<file path="src/rtl/hilo_unit.sv">
// -----------------------------------------------------------------------------
// hilo_unit
//
// Multiply/divide back-end and HI/LO register pair for the EX stage.
// - MULT/MULTU capture the product halves from the upstream combinational
//   multiplier on the issue edge.
// - MTHI/MTLO load HI or LO from operandA on the issue edge.
// - DIV/DIVU run a restoring divider, one quotient bit per cycle, MSB first,
//   then a FIXUP cycle applies signs and writes LO=quotient, HI=remainder.
// - A zero divisor skips the iterations and writes LO=all ones, HI=operandA.
//
// Ports
//   clock     in   rising-edge clock
//   resetN    in   asynchronous active-low reset
//   start     in   issue strobe (ignored while busy)
//   op        in   000 MULT, 001 MULTU, 010 DIV, 011 DIVU, 100 MTHI, 101 MTLO,
//                  110/111 no-op
//   operandA  in   rs value: dividend, or MTHI/MTLO source
//   operandB  in   rt value: divisor
//   multHigh  in   upper product half from the multiplier
//   multLow   in   lower product half from the multiplier
//   flush     in   abort an in-flight divide (no effect when idle)
//   hi, lo    out  HI/LO registers
//   busy      out  divide in flight (registered)
//   done      out  one-cycle pulse after a divide result is written (registered)
// -----------------------------------------------------------------------------
module hilo_unit #(
   parameter int nrOfBits = 32
) (
   input  logic                clock,
   input  logic                resetN,
   input  logic                start,
   input  logic [2:0]          op,
   input  logic [nrOfBits-1:0] operandA,
   input  logic [nrOfBits-1:0] operandB,
   input  logic [nrOfBits-1:0] multHigh,
   input  logic [nrOfBits-1:0] multLow,
   input  logic                flush,
   output logic [nrOfBits-1:0] hi,
   output logic [nrOfBits-1:0] lo,
   output logic                busy,
   output logic                done
);

   localparam logic [2:0] OP_MULT  = 3'b000;
   localparam logic [2:0] OP_MULTU = 3'b001;
   localparam logic [2:0] OP_DIV   = 3'b010;
   localparam logic [2:0] OP_DIVU  = 3'b011;
   localparam logic [2:0] OP_MTHI  = 3'b100;
   localparam logic [2:0] OP_MTLO  = 3'b101;

   localparam int               CNT_W    = $clog2(nrOfBits + 1);
   localparam logic [CNT_W-1:0] CNT_INIT = CNT_W'(nrOfBits);
   localparam logic [CNT_W-1:0] CNT_ONE  = CNT_W'(1);

   typedef enum logic [1:0] {
      IDLE,
      DIVIDE,
      FIXUP
   } state_t;

   state_t state, state_next;

   // dvd_q starts as the dividend magnitude; quotient bits shift in at the
   // bottom while dividend bits leave at the top, so after nrOfBits
   // iterations it holds the quotient magnitude.
   logic [nrOfBits-1:0] dvd_q;
   logic [nrOfBits-1:0] divisor;
   logic [nrOfBits-1:0] rem;
   logic [CNT_W-1:0]    cnt;
   logic                q_neg;
   logic                r_neg;

   // Issue-side decode
   logic                is_div;
   logic                is_signed;
   logic                divisor_zero;
   logic                a_neg;
   logic                b_neg;
   logic [nrOfBits-1:0] a_mag;
   logic [nrOfBits-1:0] b_mag;

   // Iteration and fixup datapath
   logic [nrOfBits:0]   rem_shift;
   logic                rem_ge;
   logic [nrOfBits-1:0] rem_next;
   logic [nrOfBits-1:0] quot_fix;
   logic [nrOfBits-1:0] rem_fix;

   assign is_div       = (op == OP_DIV) || (op == OP_DIVU);
   assign is_signed    = (op == OP_DIV);
   assign divisor_zero = (operandB == '0);
   assign a_neg        = is_signed && operandA[nrOfBits-1];
   assign b_neg        = is_signed && operandB[nrOfBits-1];
   // Negating the most-negative value wraps back to itself, which is the
   // correct unsigned magnitude 2^(nrOfBits-1).
   assign a_mag        = a_neg ? -operandA : operandA;
   assign b_mag        = b_neg ? -operandB : operandB;

   // The partial remainder stays below the divisor, so the shifted value
   // needs one extra bit; compare and subtract at that width.
   assign rem_shift = {rem, dvd_q[nrOfBits-1]};
   assign rem_ge    = rem_shift >= {1'b0, divisor};
   assign rem_next  = rem_ge ? nrOfBits'(rem_shift - {1'b0, divisor})
                             : rem_shift[nrOfBits-1:0];

   // Negating zero yields zero, so a zero remainder stays zero.
   assign quot_fix = q_neg ? -dvd_q : dvd_q;
   assign rem_fix  = r_neg ? -rem   : rem;

   // -------------------------------------------------------------------------
   // State register
   // -------------------------------------------------------------------------
   always_ff @(posedge clock or negedge resetN) begin
      if (!resetN) begin
         state <= IDLE;
      end else begin
         state <= state_next;
      end
   end

   // -------------------------------------------------------------------------
   // Next-state logic
   // -------------------------------------------------------------------------
   always_comb begin
      // NOTE: default assigned first so every path drives state_next; a path
      // that left it unassigned would infer a latch.
      state_next = state;
      case (state)
         IDLE: begin
            if (start && is_div) begin
               state_next = divisor_zero ? FIXUP : DIVIDE;
            end
         end
         DIVIDE: begin
            if (flush) begin
               state_next = IDLE;
            end else if (cnt == CNT_ONE) begin
               state_next = FIXUP;
            end
         end
         FIXUP: begin
            state_next = IDLE;
         end
         default: begin
            state_next = IDLE;
         end
      endcase
   end

   // -------------------------------------------------------------------------
   // HI/LO, divider datapath and registered status outputs
   // -------------------------------------------------------------------------
   always_ff @(posedge clock or negedge resetN) begin
      if (!resetN) begin
         hi      <= '0;
         lo      <= '0;
         busy    <= 1'b0;
         done    <= 1'b0;
         dvd_q   <= '0;
         divisor <= '0;
         rem     <= '0;
         cnt     <= '0;
         q_neg   <= 1'b0;
         r_neg   <= 1'b0;
      end else begin
         // NOTE: non-blocking assignments so every register in this block
         // samples the pre-edge values, independent of statement order.
         busy <= (state_next != IDLE);
         done <= (state == FIXUP) && !flush;

         case (state)
            IDLE: begin
               if (start) begin
                  case (op)
                     OP_MULT, OP_MULTU: begin
                        hi <= multHigh;
                        lo <= multLow;
                     end
                     OP_MTHI: hi <= operandA;
                     OP_MTLO: lo <= operandA;
                     OP_DIV, OP_DIVU: begin
                        if (divisor_zero) begin
                           // Forced result flows through FIXUP unchanged.
                           dvd_q <= '1;
                           rem   <= operandA;
                           q_neg <= 1'b0;
                           r_neg <= 1'b0;
                        end else begin
                           dvd_q   <= a_mag;
                           divisor <= b_mag;
                           rem     <= '0;
                           cnt     <= CNT_INIT;
                           q_neg   <= a_neg ^ b_neg;
                           r_neg   <= a_neg;
                        end
                     end
                     default: ;
                  endcase
               end
            end
            DIVIDE: begin
               if (!flush) begin
                  rem   <= rem_next;
                  dvd_q <= {dvd_q[nrOfBits-2:0], rem_ge};
                  cnt   <= cnt - CNT_ONE;
               end
            end
            FIXUP: begin
               if (!flush) begin
                  lo <= quot_fix;
                  hi <= rem_fix;
               end
            end
            default: ;
         endcase
      end
   end

endmodule

</file>
<file path="config.mk">
export PLATFORM = ihp-sg13g2
export DESIGN_NAME = hilo_unit
export DESIGN_NICKNAME = d
export VERILOG_FILES = /design/src/rtl/hilo_unit.sv
export SDC_FILE = /design/constraint.sdc
export NUM_CORES = 1
export LEC_CHECK = 0
export ABC_AREA = 1
export BUFFER_PORTS_ARGS = -buffer_cell sg13g2_buf_4
export CAP_MARGIN = 40
export CORE_MARGIN = 24
export CORE_UTILIZATION = 30
export CTS_CLUSTER_SIZE = 8
export DETAILED_ROUTE_END_ITERATION = 7
export SLEW_MARGIN = 20
export SYNTH_ARGS = -nofsm -noshare
export SYNTH_HDL_FRONTEND = slang
export SYNTH_SLANG_ARGS = --single-unit
</file>
<file path="constraint.sdc">
create_clock -name clock -period 5.9 [get_ports clock]
set_clock_uncertainty 0.1 [all_clocks]
set_input_delay 0.59 -clock clock [delete_from_list [all_inputs] [get_ports clock]]
set_output_delay 0.59 -clock clock [all_outputs]
set_load 0.02 [all_outputs]
</file>
==> impl_metrics.csv, run 1 <==
group,metric,value,unit
run_status,outcome,"finished with violations",
run_status,failed_checks,"max-fanout violations",
job,maxCapViolations,0,
synth,yosys_warnings,1,
worst_setup_path,crit_type,"reg2reg",
pwr,p_clk_frac,0.261,
grt,grtUsageTotal,0.07447,
grt,grt_pass1_vias,12810,
clock_tree,htree_levels,5,
route,wire_per_inst,29.30,um
placed_design,place.gp.congestion,0.5473,
finish,diodes,0,
route,wl_metal3,29380,um
worst_setup_path,cp-end-kind,"register",
synth,synthCells,1828,
synth,synth_largest_area_cell,"dfrbpq_1",
finish,areaGrowthSynthToFinish,19.07,%
clock_tree,root_buffer,"buf_8",
placed_design,numPortBuffers,200,
worst_setup_path,crit_fanout,8,
sta,min_period,4.304,ns
clock_tree,cts.sinks,172,
clock_tree,clock_latency,0.37,ns
sta,fmax,232.3,MHz
floorplan,rows,72,
finish,final_cells,2111,
clock_tree,cts_tree,"done",
worst_setup_path,cp-start-kind,"register",
route,drt.antenna.violating_nets,0,
synth,synth_seq_area_share,0.3682,
clock_tree,post_cts_resized,0,
pwr,p_sw_frac,0.2891,
grt,grt_start_max_net_pins,17,
worst_hold_path,hp-class,"reg2reg",
worst_setup_path,crit_top_cell,"nand2_1",
sta,setup_slack,1.596,ns
floorplan,core-area,75120,sq um
worst_setup_path,cpPeakStageDelay,0.29,ns
floorplan,fp.dieH,324.2,um
pwr,p_leak,3.140,uW
floorplan,fp.dieW,324.2,um
clock_tree,cts_inserted_buffers,49,
floorplan,dieArea,105100,sq um
pwr,p_seq_frac,0.466,
sta,grt_setup_unrepaired,"no",
clock_tree,clk_pin_slew,0.03,ns
route,wl_metal2,30030,um
grt,globalRoute.totalOverflow,0,
synth,synth_seq_cells,172,
synth,yosysUniqueCellTypes,31,
pwr,powerDensity,171.8,nW/um^2
route,metal4_wirelength,2415,um
sta,finalCritPeriodShare,0.7295,
grt,grt_pass1_wl,91560,um
floorplan,ios,201,
worst_setup_path,reg2reg_slack,1.60,ns
sta,slew_viol_final,0,
route,via_per_inst,6.202,
synth,postSynthNetCount,1963,
route,drc,0,
sta,hold_violations,0,
synth,post_synth.cell_area_avg,12.52,sq um
clock_tree,clockBufferDepth,3,
finish,regArea,8426,sq um
pwr,p_switching,1353,uW
placed_design,dpl.hpwl,51640,um
synth,syn_area,22890,sq um
route,vias,13090,
sta,maxSlewHeadroom,0.8434,
pwr,vdd_drop_max,3.790,mV
worst_setup_path,cpMaxStageDelayCell,"dfrbpq_1",
finish,fin_nets,2236,
placed_design,place_ws,1.468,ns
sta,worstMarginPinSlew,0.3926,ns
floorplan,taps,0,
worst_setup_path,crit_arrival,4.44,ns
floorplan,initial_core_util,0.3047,
route,drt_iter0_drc,778,
synth,synthTopCellsByArea,"dfrbpq_1 (37%), nand2_1 (9.6%), o21ai_1 (7.7%)",
route,drtPass1Iterations,5,
clock_tree,post-cts-setup-buffer-count,0,
finish,drive_gt1_frac,0.1653,
clock_tree,ctsHoldBuffers,0,
sta,finalSetupTns,0,ns
synth,synth_top_area_frac,0.3682,
synth,synthFlopType,"dfrbpq_1",
route,wl,61850,um
worst_setup_path,cp.required,6.04,ns
sta,setup_viol,0,
placed_design,placed_cells,2050,
pwr,intPower,3324,uW
finish,fillers,4892,
sta,drv_fanout,1,
pwr,p_comb_frac,0.273,
finish,multiInputGateArea,11860,sq um
grt,antenna_found_initial,0,
-- worst max-delay path, delay by kind of cell (launching register included) --
family                 cells  cell delay [ns]
and+or+nand+nor           34             2.67
buffers and inverters      4             0.81
AOI/OAI and AO/OA          3             0.29
DFF                        1             0.29
-- per-layer routing --
| metal | track usage | part of all wire |
|---|---|---|
| Metal5 | 0 | 0.00039 |
| Metal2 | 0.1725 | 0.49 |
| Metal3 | 0.1288 | 0.48 |
| Metal4 | 0.0004762 | 0.039 |
-- layout make-up --
type                       count  share of cell area
multi-input combinational   1287              0.4350
inverter                     236             0.05034
clock buffer                  49             0.05520
clock inverter                12            0.002397
timing repair buffer         355              0.1478
sequential                   172              0.3092
-- flip-flops by register name (all words and copies together) (netlist names) --
register	count
cnt	6
state	2
hi	32
rem	32
done	1
q_neg	1
busy	1
divisor	32
lo	32
dvd_q	32
r_neg	1
-- final timing paths --
kind,start,cells after the start,to
max,rem[0],41,rem[19]
min,lo[3],2,lo[3]
min reg2reg,lo[3],2,lo[3]
max reg2reg,rem[0],41,rem[19]
max in group asynchronous,resetN,6,divisor[28]
min in group asynchronous,resetN,2,dvd_q[13]
-- Yosys cell counts (14+ instances only) --
master and number:
nand3b_1 23, nor2_2 49, nand3_1 133, nor2_1 128, buf_1 83, buf_4 14
a21oi_1 187, nand2b_1 22, a22oi_1 99, buf_2 29, xor2_1 20, nand2_1 304
xnor2_1 68, inv_2 25, o21ai_1 193, dfrbpq_1 172, inv_1 206, nor2b_1 21
-- per-stage QoR --
stage	power (uW)	util	instance area [sq um]	hold WS (ns)
global placement	3416	0.3419	25680	0.1867
detailed placement	3453	0.3419	25680	0.1906
CTS	4676	0.3628	27250	0.2001
floorplan	3012	-	22890	0.1735
finish	4681	0.3628	27250	0.1964
global route	4896	0.3628	27250	0.2173
-- logic make-up after synthesis --
| kind of cell | Yosys count | share of synthesized area |
|---|---|---|
| flip-flops | 172 | 0.3682 |
| XOR/XNOR | 88 | 0.05582 |
| AO/OA/AOI/OAI | 487 | 0.2024 |
| multiplexers | 2 | 0.001586 |
| AND/OR/NAND/NOR | 710 | 0.2581 |
| buffers and inverters | 369 | 0.1139 |
-- placed cells by master, fill, tap and decap left out, types with 8 or more instances in the layout --
master and count:
nand2_1 304, nand2b_1 22, nor2_1 128, buf_4 200
dfrbpq_1 172, nand3b_1 23, buf_16 16, a21oi_1 187
nor2b_1 21, nand2b_2 8, nand3_1 133, buf_1 155
o21ai_1 193, a22oi_1 99, xnor2_1 68, inv_1 218
xor2_1 20, inv_2 25, buf_8 33, nor2_2 49
nand2_2 8
-- power groups by stage --
stage	Combinational, uW	Sequential, uW	Clock, uW
6_report	1280	2180	1220
5_1_grt	1410	2210	1280
4_1_cts	1270	2180	1220
3_5_place_dp	1260	2190	0
3_3_place_gp	1230	2180	0
2_1_floorplan	854	2160	0
(Power assumes the default switching activity.)
==> run 2, diff against run 1 <==
- clock period: 5.9 -> 4.2 ns (I/O delays scaled with it)
==> impl_metrics.csv, run 2 (synthesis gave the netlist of run 1 again) <==
group,metric,value,unit
run_status,outcome,"finished with violations",
run_status,failed_checks,"max-fanout violations",
grt,grt_pass1_vias,12860,
pwr,power,6581,uW
finish,design_area,27340,sq um
grt,grtUsageTotal,0.07517,
sta,setup_slack,0.4810,ns
worst_hold_path,holdPathEnd,"done",
worst_hold_path,min_path_cells,2,
floorplan,fp.dieH,324.2,um
worst_setup_path,reg2reg_slack,0.48,ns
clock_tree,clock_latency,0.38,ns
finish,post-route-util,0.3640,
finish,layout_commonest_cell,"nand2_1",
route,drt_iter0_drc,811,
clock_tree,clk_pin_slew,0.03,ns
worst_setup_path,cp-end-kind,"register",
worst_setup_path,r2r-start,"divisor[0]",
pwr,p_seq_frac,0.465,
route,drt.antenna.violating_nets,0,
job,maxCapViolations,0,
sta,finalCritPeriodShare,0.8855,
route,wl,62450,um
grt,globalRoute.totalOverflow,0,
sta,min_period,3.719,ns
sta,worstMarginPinSlew,0.4109,ns
clock_tree,cts.sinks,172,
finish,diodes,0,
worst_setup_path,critical_path_cell_count,40,
worst_setup_path,crit_top_cell,"nand2_1",
worst_setup_path,crit_fanout,7,
pwr,p_sw_frac,0.2890,
placed_design,dpl.hpwl,52300,um
worst_hold_path,min-delay-start,"flush",
pwr,p_switching,1902,uW
finish,layout_common_cells,"nand2_1 (304), inv_1 (218), buf_4 (201), o21ai_1 (193), a21oi_1 (187)",
worst_setup_path,reg2reg_to,"rem[19]",
clock_tree,root_buffer,"buf_8",
finish,fin_nets,2247,
pwr,p_comb_frac,0.274,
pwr,intPower,4676,uW
sta,slew_viol_final,0,
worst_setup_path,cpPeakStageDelay,0.22,ns
clock_tree,cts_tree,"done",
worst_setup_path,critPathBufInv,3,
worst_setup_path,cpMaxStageDelayCell,"dfrbpq_1",
placed_design,place_ws,0.1940,ns
worst_setup_path,reg2regPathDepth,40,
grt,grt_pass1_wl,92260,um
clock_tree,clockBufferDepth,3,
floorplan,dieArea,105100,sq um
floorplan,core-area,75120,sq um
worst_hold_path,hp-class,"in2reg",
floorplan,taps,0,
worst_setup_path,cp.required,4.35,ns
clock_tree,post_cts_resized,0,
sta,drv_fanout,1,
placed_design,placed_area,25760,sq um
floorplan,rows,72,
clock_tree,cts_inserted_buffers,49,
floorplan,initial_core_util,0.3047,
sta,grt_setup_unrepaired,"no",
finish,fillers,4909,
sta,fmax,268.9,MHz
floorplan,fp.dieW,324.2,um
placed_design,place.gp.congestion,0.5482,
finish,areaGrowthSynthToFinish,19.47,%
pwr,vdd_drop_max,7.882,mV
route,drtPass1Iterations,5,
pwr,p_leak,3.129,uW
worst_setup_path,crit_type,"reg2reg",
finish,drive_gt1_frac,0.1664,
worst_setup_path,crit_arrival,3.87,ns
clock_tree,htree_levels,5,
sta,setup_viol,0,
route,drc,0,
placed_design,numPortBuffers,200,
pwr,powerDensity,240.7,nW/um^2
route,wire_per_inst,29.43,um
sta,hold_violations,0,
worst_setup_path,cp-start-kind,"register",
grt,grt_start_max_net_pins,17,
pwr,p_clk_frac,0.260,
route,via_per_inst,6.196,
route,vias,13150,
worst_setup_path,cp_top_family,"simple AND/OR/NAND/NOR gates",
sta,finalSetupTns,0,ns
grt,antenna_found_initial,0,
floorplan,ios,201,
sta,maxSlewHeadroom,0.8361,
[run 2: cell types whose count changed in the layout (fill, tap and decap cells not counted), sizes merged]
cell | before | now
buf | 404 | 415
[run 2: timing repair]
item	CTS	global route
hold buffers	0	0
hold endpoints to repair	0	0
setup buffers	0	2
endpoints found under the setup margin	0	13
[run 2: final cells by class]
class / instances / area, sq um / share of cell area
sequential: 172 / 8426 / 0.3082
clock inverter: 12 / 65.32 / 0.002389
multi-input combinational: 1287 / 11860 / 0.4336
timing repair buffer: 366 / 4121 / 0.1507
inverter: 236 / 1372 / 0.05017
clock buffer: 49 / 1504 / 0.05501
[run 2: worst max-delay path by stage]
| stage | startpoint | end |
|---|---|---|
| 6_report | divisor[0] | rem[19] |
| 5_1_grt | divisor[0] | rem[18] |
| 4_1_cts | divisor[0] | rem[19] |
| 3_5_place_dp | operandB[0] | rem[30] |
| 3_3_place_gp | operandB[0] | rem[28] |
| 2_1_floorplan | operandB[2] | rem[21] |
[run 2: per-layer routing]
| metal | wire length, um | part of all wire | track usage |
|---|---|---|---|
| Metal3 | 29660 | 0.47 | 0.1291 |
| Metal5 | 44 | 0.00070 | 0 |
| Metal4 | 3170 | 0.051 | 0.001230 |
| Metal2 | 29580 | 0.47 | 0.1745 |
[run 2: metrics by stage]
step	hold WS [ns]	std cells
2_1_floorplan	0.1735	1828
3_3_place_gp	0.1851	2059
3_5_place_dp	0.1911	2059
4_1_cts	0.06372	2120
5_1_grt	0.05785	2122
6_report	0.09215	2122
[run 2: power groups by stage]
stage	clock [uW]	combinational (uW)	sequential (uW)
floorplan	0	1200	3030
global placement	0	1740	3070
detailed placement	0	1780	3080
CTS	1720	1790	3060
global route	1790	1990	3100
finish	1710	1810	3060
==> run 3, diff against run 2 <==
- GPL_TIMING_DRIVEN: default -> 0
==> impl_metrics.csv, run 3 (synthesis gave the netlist of run 1 again) <==
group,metric,value,unit
finish,layout_common_cells,"nand2_1 (304), inv_1 (218), buf_4 (212), buf_1 (201), o21ai_1 (193)",
placed_design,dpl.hpwl,62710,um
sta,grt_setup_unrepaired,"no",
finish,multiInputGateArea,11860,sq um
worst_setup_path,reg2regPathDepth,41,
worst_setup_path,cpMaxStageDelayCell,"buf_1",
floorplan,initial_core_util,0.3047,
grt,grtUsageTotal,0.09013,
clock_tree,root_buffer,"buf_8",
sta,maxSlewHeadroom,0.8557,
clock_tree,clockBufferDepth,3,
finish,layout_commonest_cell,"nand2_1",
floorplan,core-area,75120,sq um
worst_setup_path,reg2reg_slack,0.44,ns
route,drc,0,
sta,finalCritPeriodShare,0.9091,
route,drt_iter0_drc,1257,
floorplan,fp.dieW,324.2,um
placed_design,place_ws,0.01409,ns
job,maxCapViolations,0,
worst_setup_path,crit_top_cell,"nor2_2",
placed_design,place.gp.congestion,0.5503,
run_status,outcome,"finished with violations",
sta,hold_violations,0,
clock_tree,clk_pin_slew,0.03,ns
grt,grt_pass1_vias,13640,
sta,hold-worst-slack,0.08565,ns
finish,fillers,4858,
route,wl,74740,um
worst_setup_path,reg2reg_to,"rem[22]",
sta,worstMarginPinSlew,0.3618,ns
grt,globalRoute.totalOverflow,0,
floorplan,rows,72,
clock_tree,cts_tree,"done",
route,wire_per_inst,33.85,um
clock_tree,ctsHoldBuffers,0,
clock_tree,clock_latency,0.38,ns
sta,setup_slack,0.3817,ns
clock_tree,cts.sinks,172,
pwr,p_leak,3.094,uW
finish,fin_nets,2333,
sta,setup_viol,0,
sta,finalSetupTns,0,ns
pwr,vdd_drop_max,8.459,mV
finish,regArea,8426,sq um
finish,drive_gt1_frac,0.1812,
clock_tree,cts_inserted_buffers,49,
floorplan,fp.dieH,324.2,um
worst_setup_path,cp-end-kind,"register",
sta,drv_fanout,1,
route,drtPass1Iterations,5,
placed_design,numPortBuffers,198,
worst_hold_path,min_path_cells,2,
floorplan,ios,201,
worst_setup_path,cp-start-kind,"input port",
finish,diodes,0,
worst_hold_path,min-delay-start,"flush",
worst_setup_path,crit_type,"in2reg",
worst_hold_path,hp-class,"in2reg",
clock_tree,htree_levels,5,
floorplan,taps,0,
worst_hold_path,holdPathEnd,"done",
route,vias,14190,
sta,min_period,3.818,ns
finish,areaGrowthSynthToFinish,23.28,%
worst_setup_path,cp.required,4.34,ns
worst_setup_path,crit_arrival,3.96,ns
grt,grt_pass1_wl,106500,um
worst_setup_path,crit_fanout,8,
run_status,failed_checks,"max-fanout violations",
sta,slew_viol_final,0,
grt,grt_start_max_net_pins,17,
route,via_per_inst,6.425,
pwr,powerDensity,238.1,nW/um^2
worst_setup_path,r2r-start,"divisor[0]",
route,drt.antenna.violating_nets,0,
grt,antenna_found_initial,0,
finish,post-route-util,0.3756,
worst_setup_path,cpPeakStageDelay,0.19,ns
floorplan,dieArea,105100,sq um
sta,fmax,261.9,MHz
[run 3: how the worst max path moves through the flow]
stage	start	end	slack, ns	depth (start not counted)
floorplan	operandB[2]	rem[21]	0.88	38
global placement	operandB[2]	divisor[31]	0.35	36
detailed placement	operandB[2]	divisor[24]	0.01	38
CTS	divisor[0]	rem[28]	0.33	43
global route	operandB[0]	divisor[24]	0.0005	38
finish	operandB[0]	divisor[24]	0.38	38
[run 3: area by class of cell]
| class | instances | share of cell area |
|---|---|---|
| inverters | 236 | 0.04862 |
| clock inverters | 12 | 0.002315 |
| repair buffers | 319 | 0.1332 |
| flip-flops and latches | 172 | 0.2986 |
| multi-input cells | 1287 | 0.4202 |
| plain buffers | 133 | 0.04373 |
| clock buffers | 49 | 0.05331 |
[run 3: power breakdown]
part | switching (uW) | internal, uW
registers | 185 | 2790
clock network | 589 | 1140
logic | 1190 | 821
total | 1960 | 4750
[run 3: metal layers]
layer	routed length (um)	up-vias	GRT usage
Metal1	-	6871	-
Metal2	35040	6594	0.2160
Metal3	32490	703	0.1421
Metal4	7012	18	0.01060
Metal5	198	-	0
[run 3: critical path: cells and delay by family]
kind                   cells  cell delay, ns
and+or+nand+nor           29            2.41
AOI/OAI and AO/OA          1            0.12
buffers and inverters      8            0.95
[run 3: repair_timing]
item                                   in CTS  in global routing
resized for setup                           0                  3
setup buffers                               0                  0
endpoints found under the hold margin       0                  0
setup endpoints to repair                   0                 16
[run 3: stage by stage]
step | power, uW | instance area (sq um) | instances
after floorplan | 4230 | 22890 | 1828
after global placement | 4873 | 25760 | 2026
after detailed placement | 4968 | 26640 | 2147
after CTS | 6693 | 28210 | 2208
after global routing | 7011 | 28210 | 2208
final | 6719 | 28210 | 2208
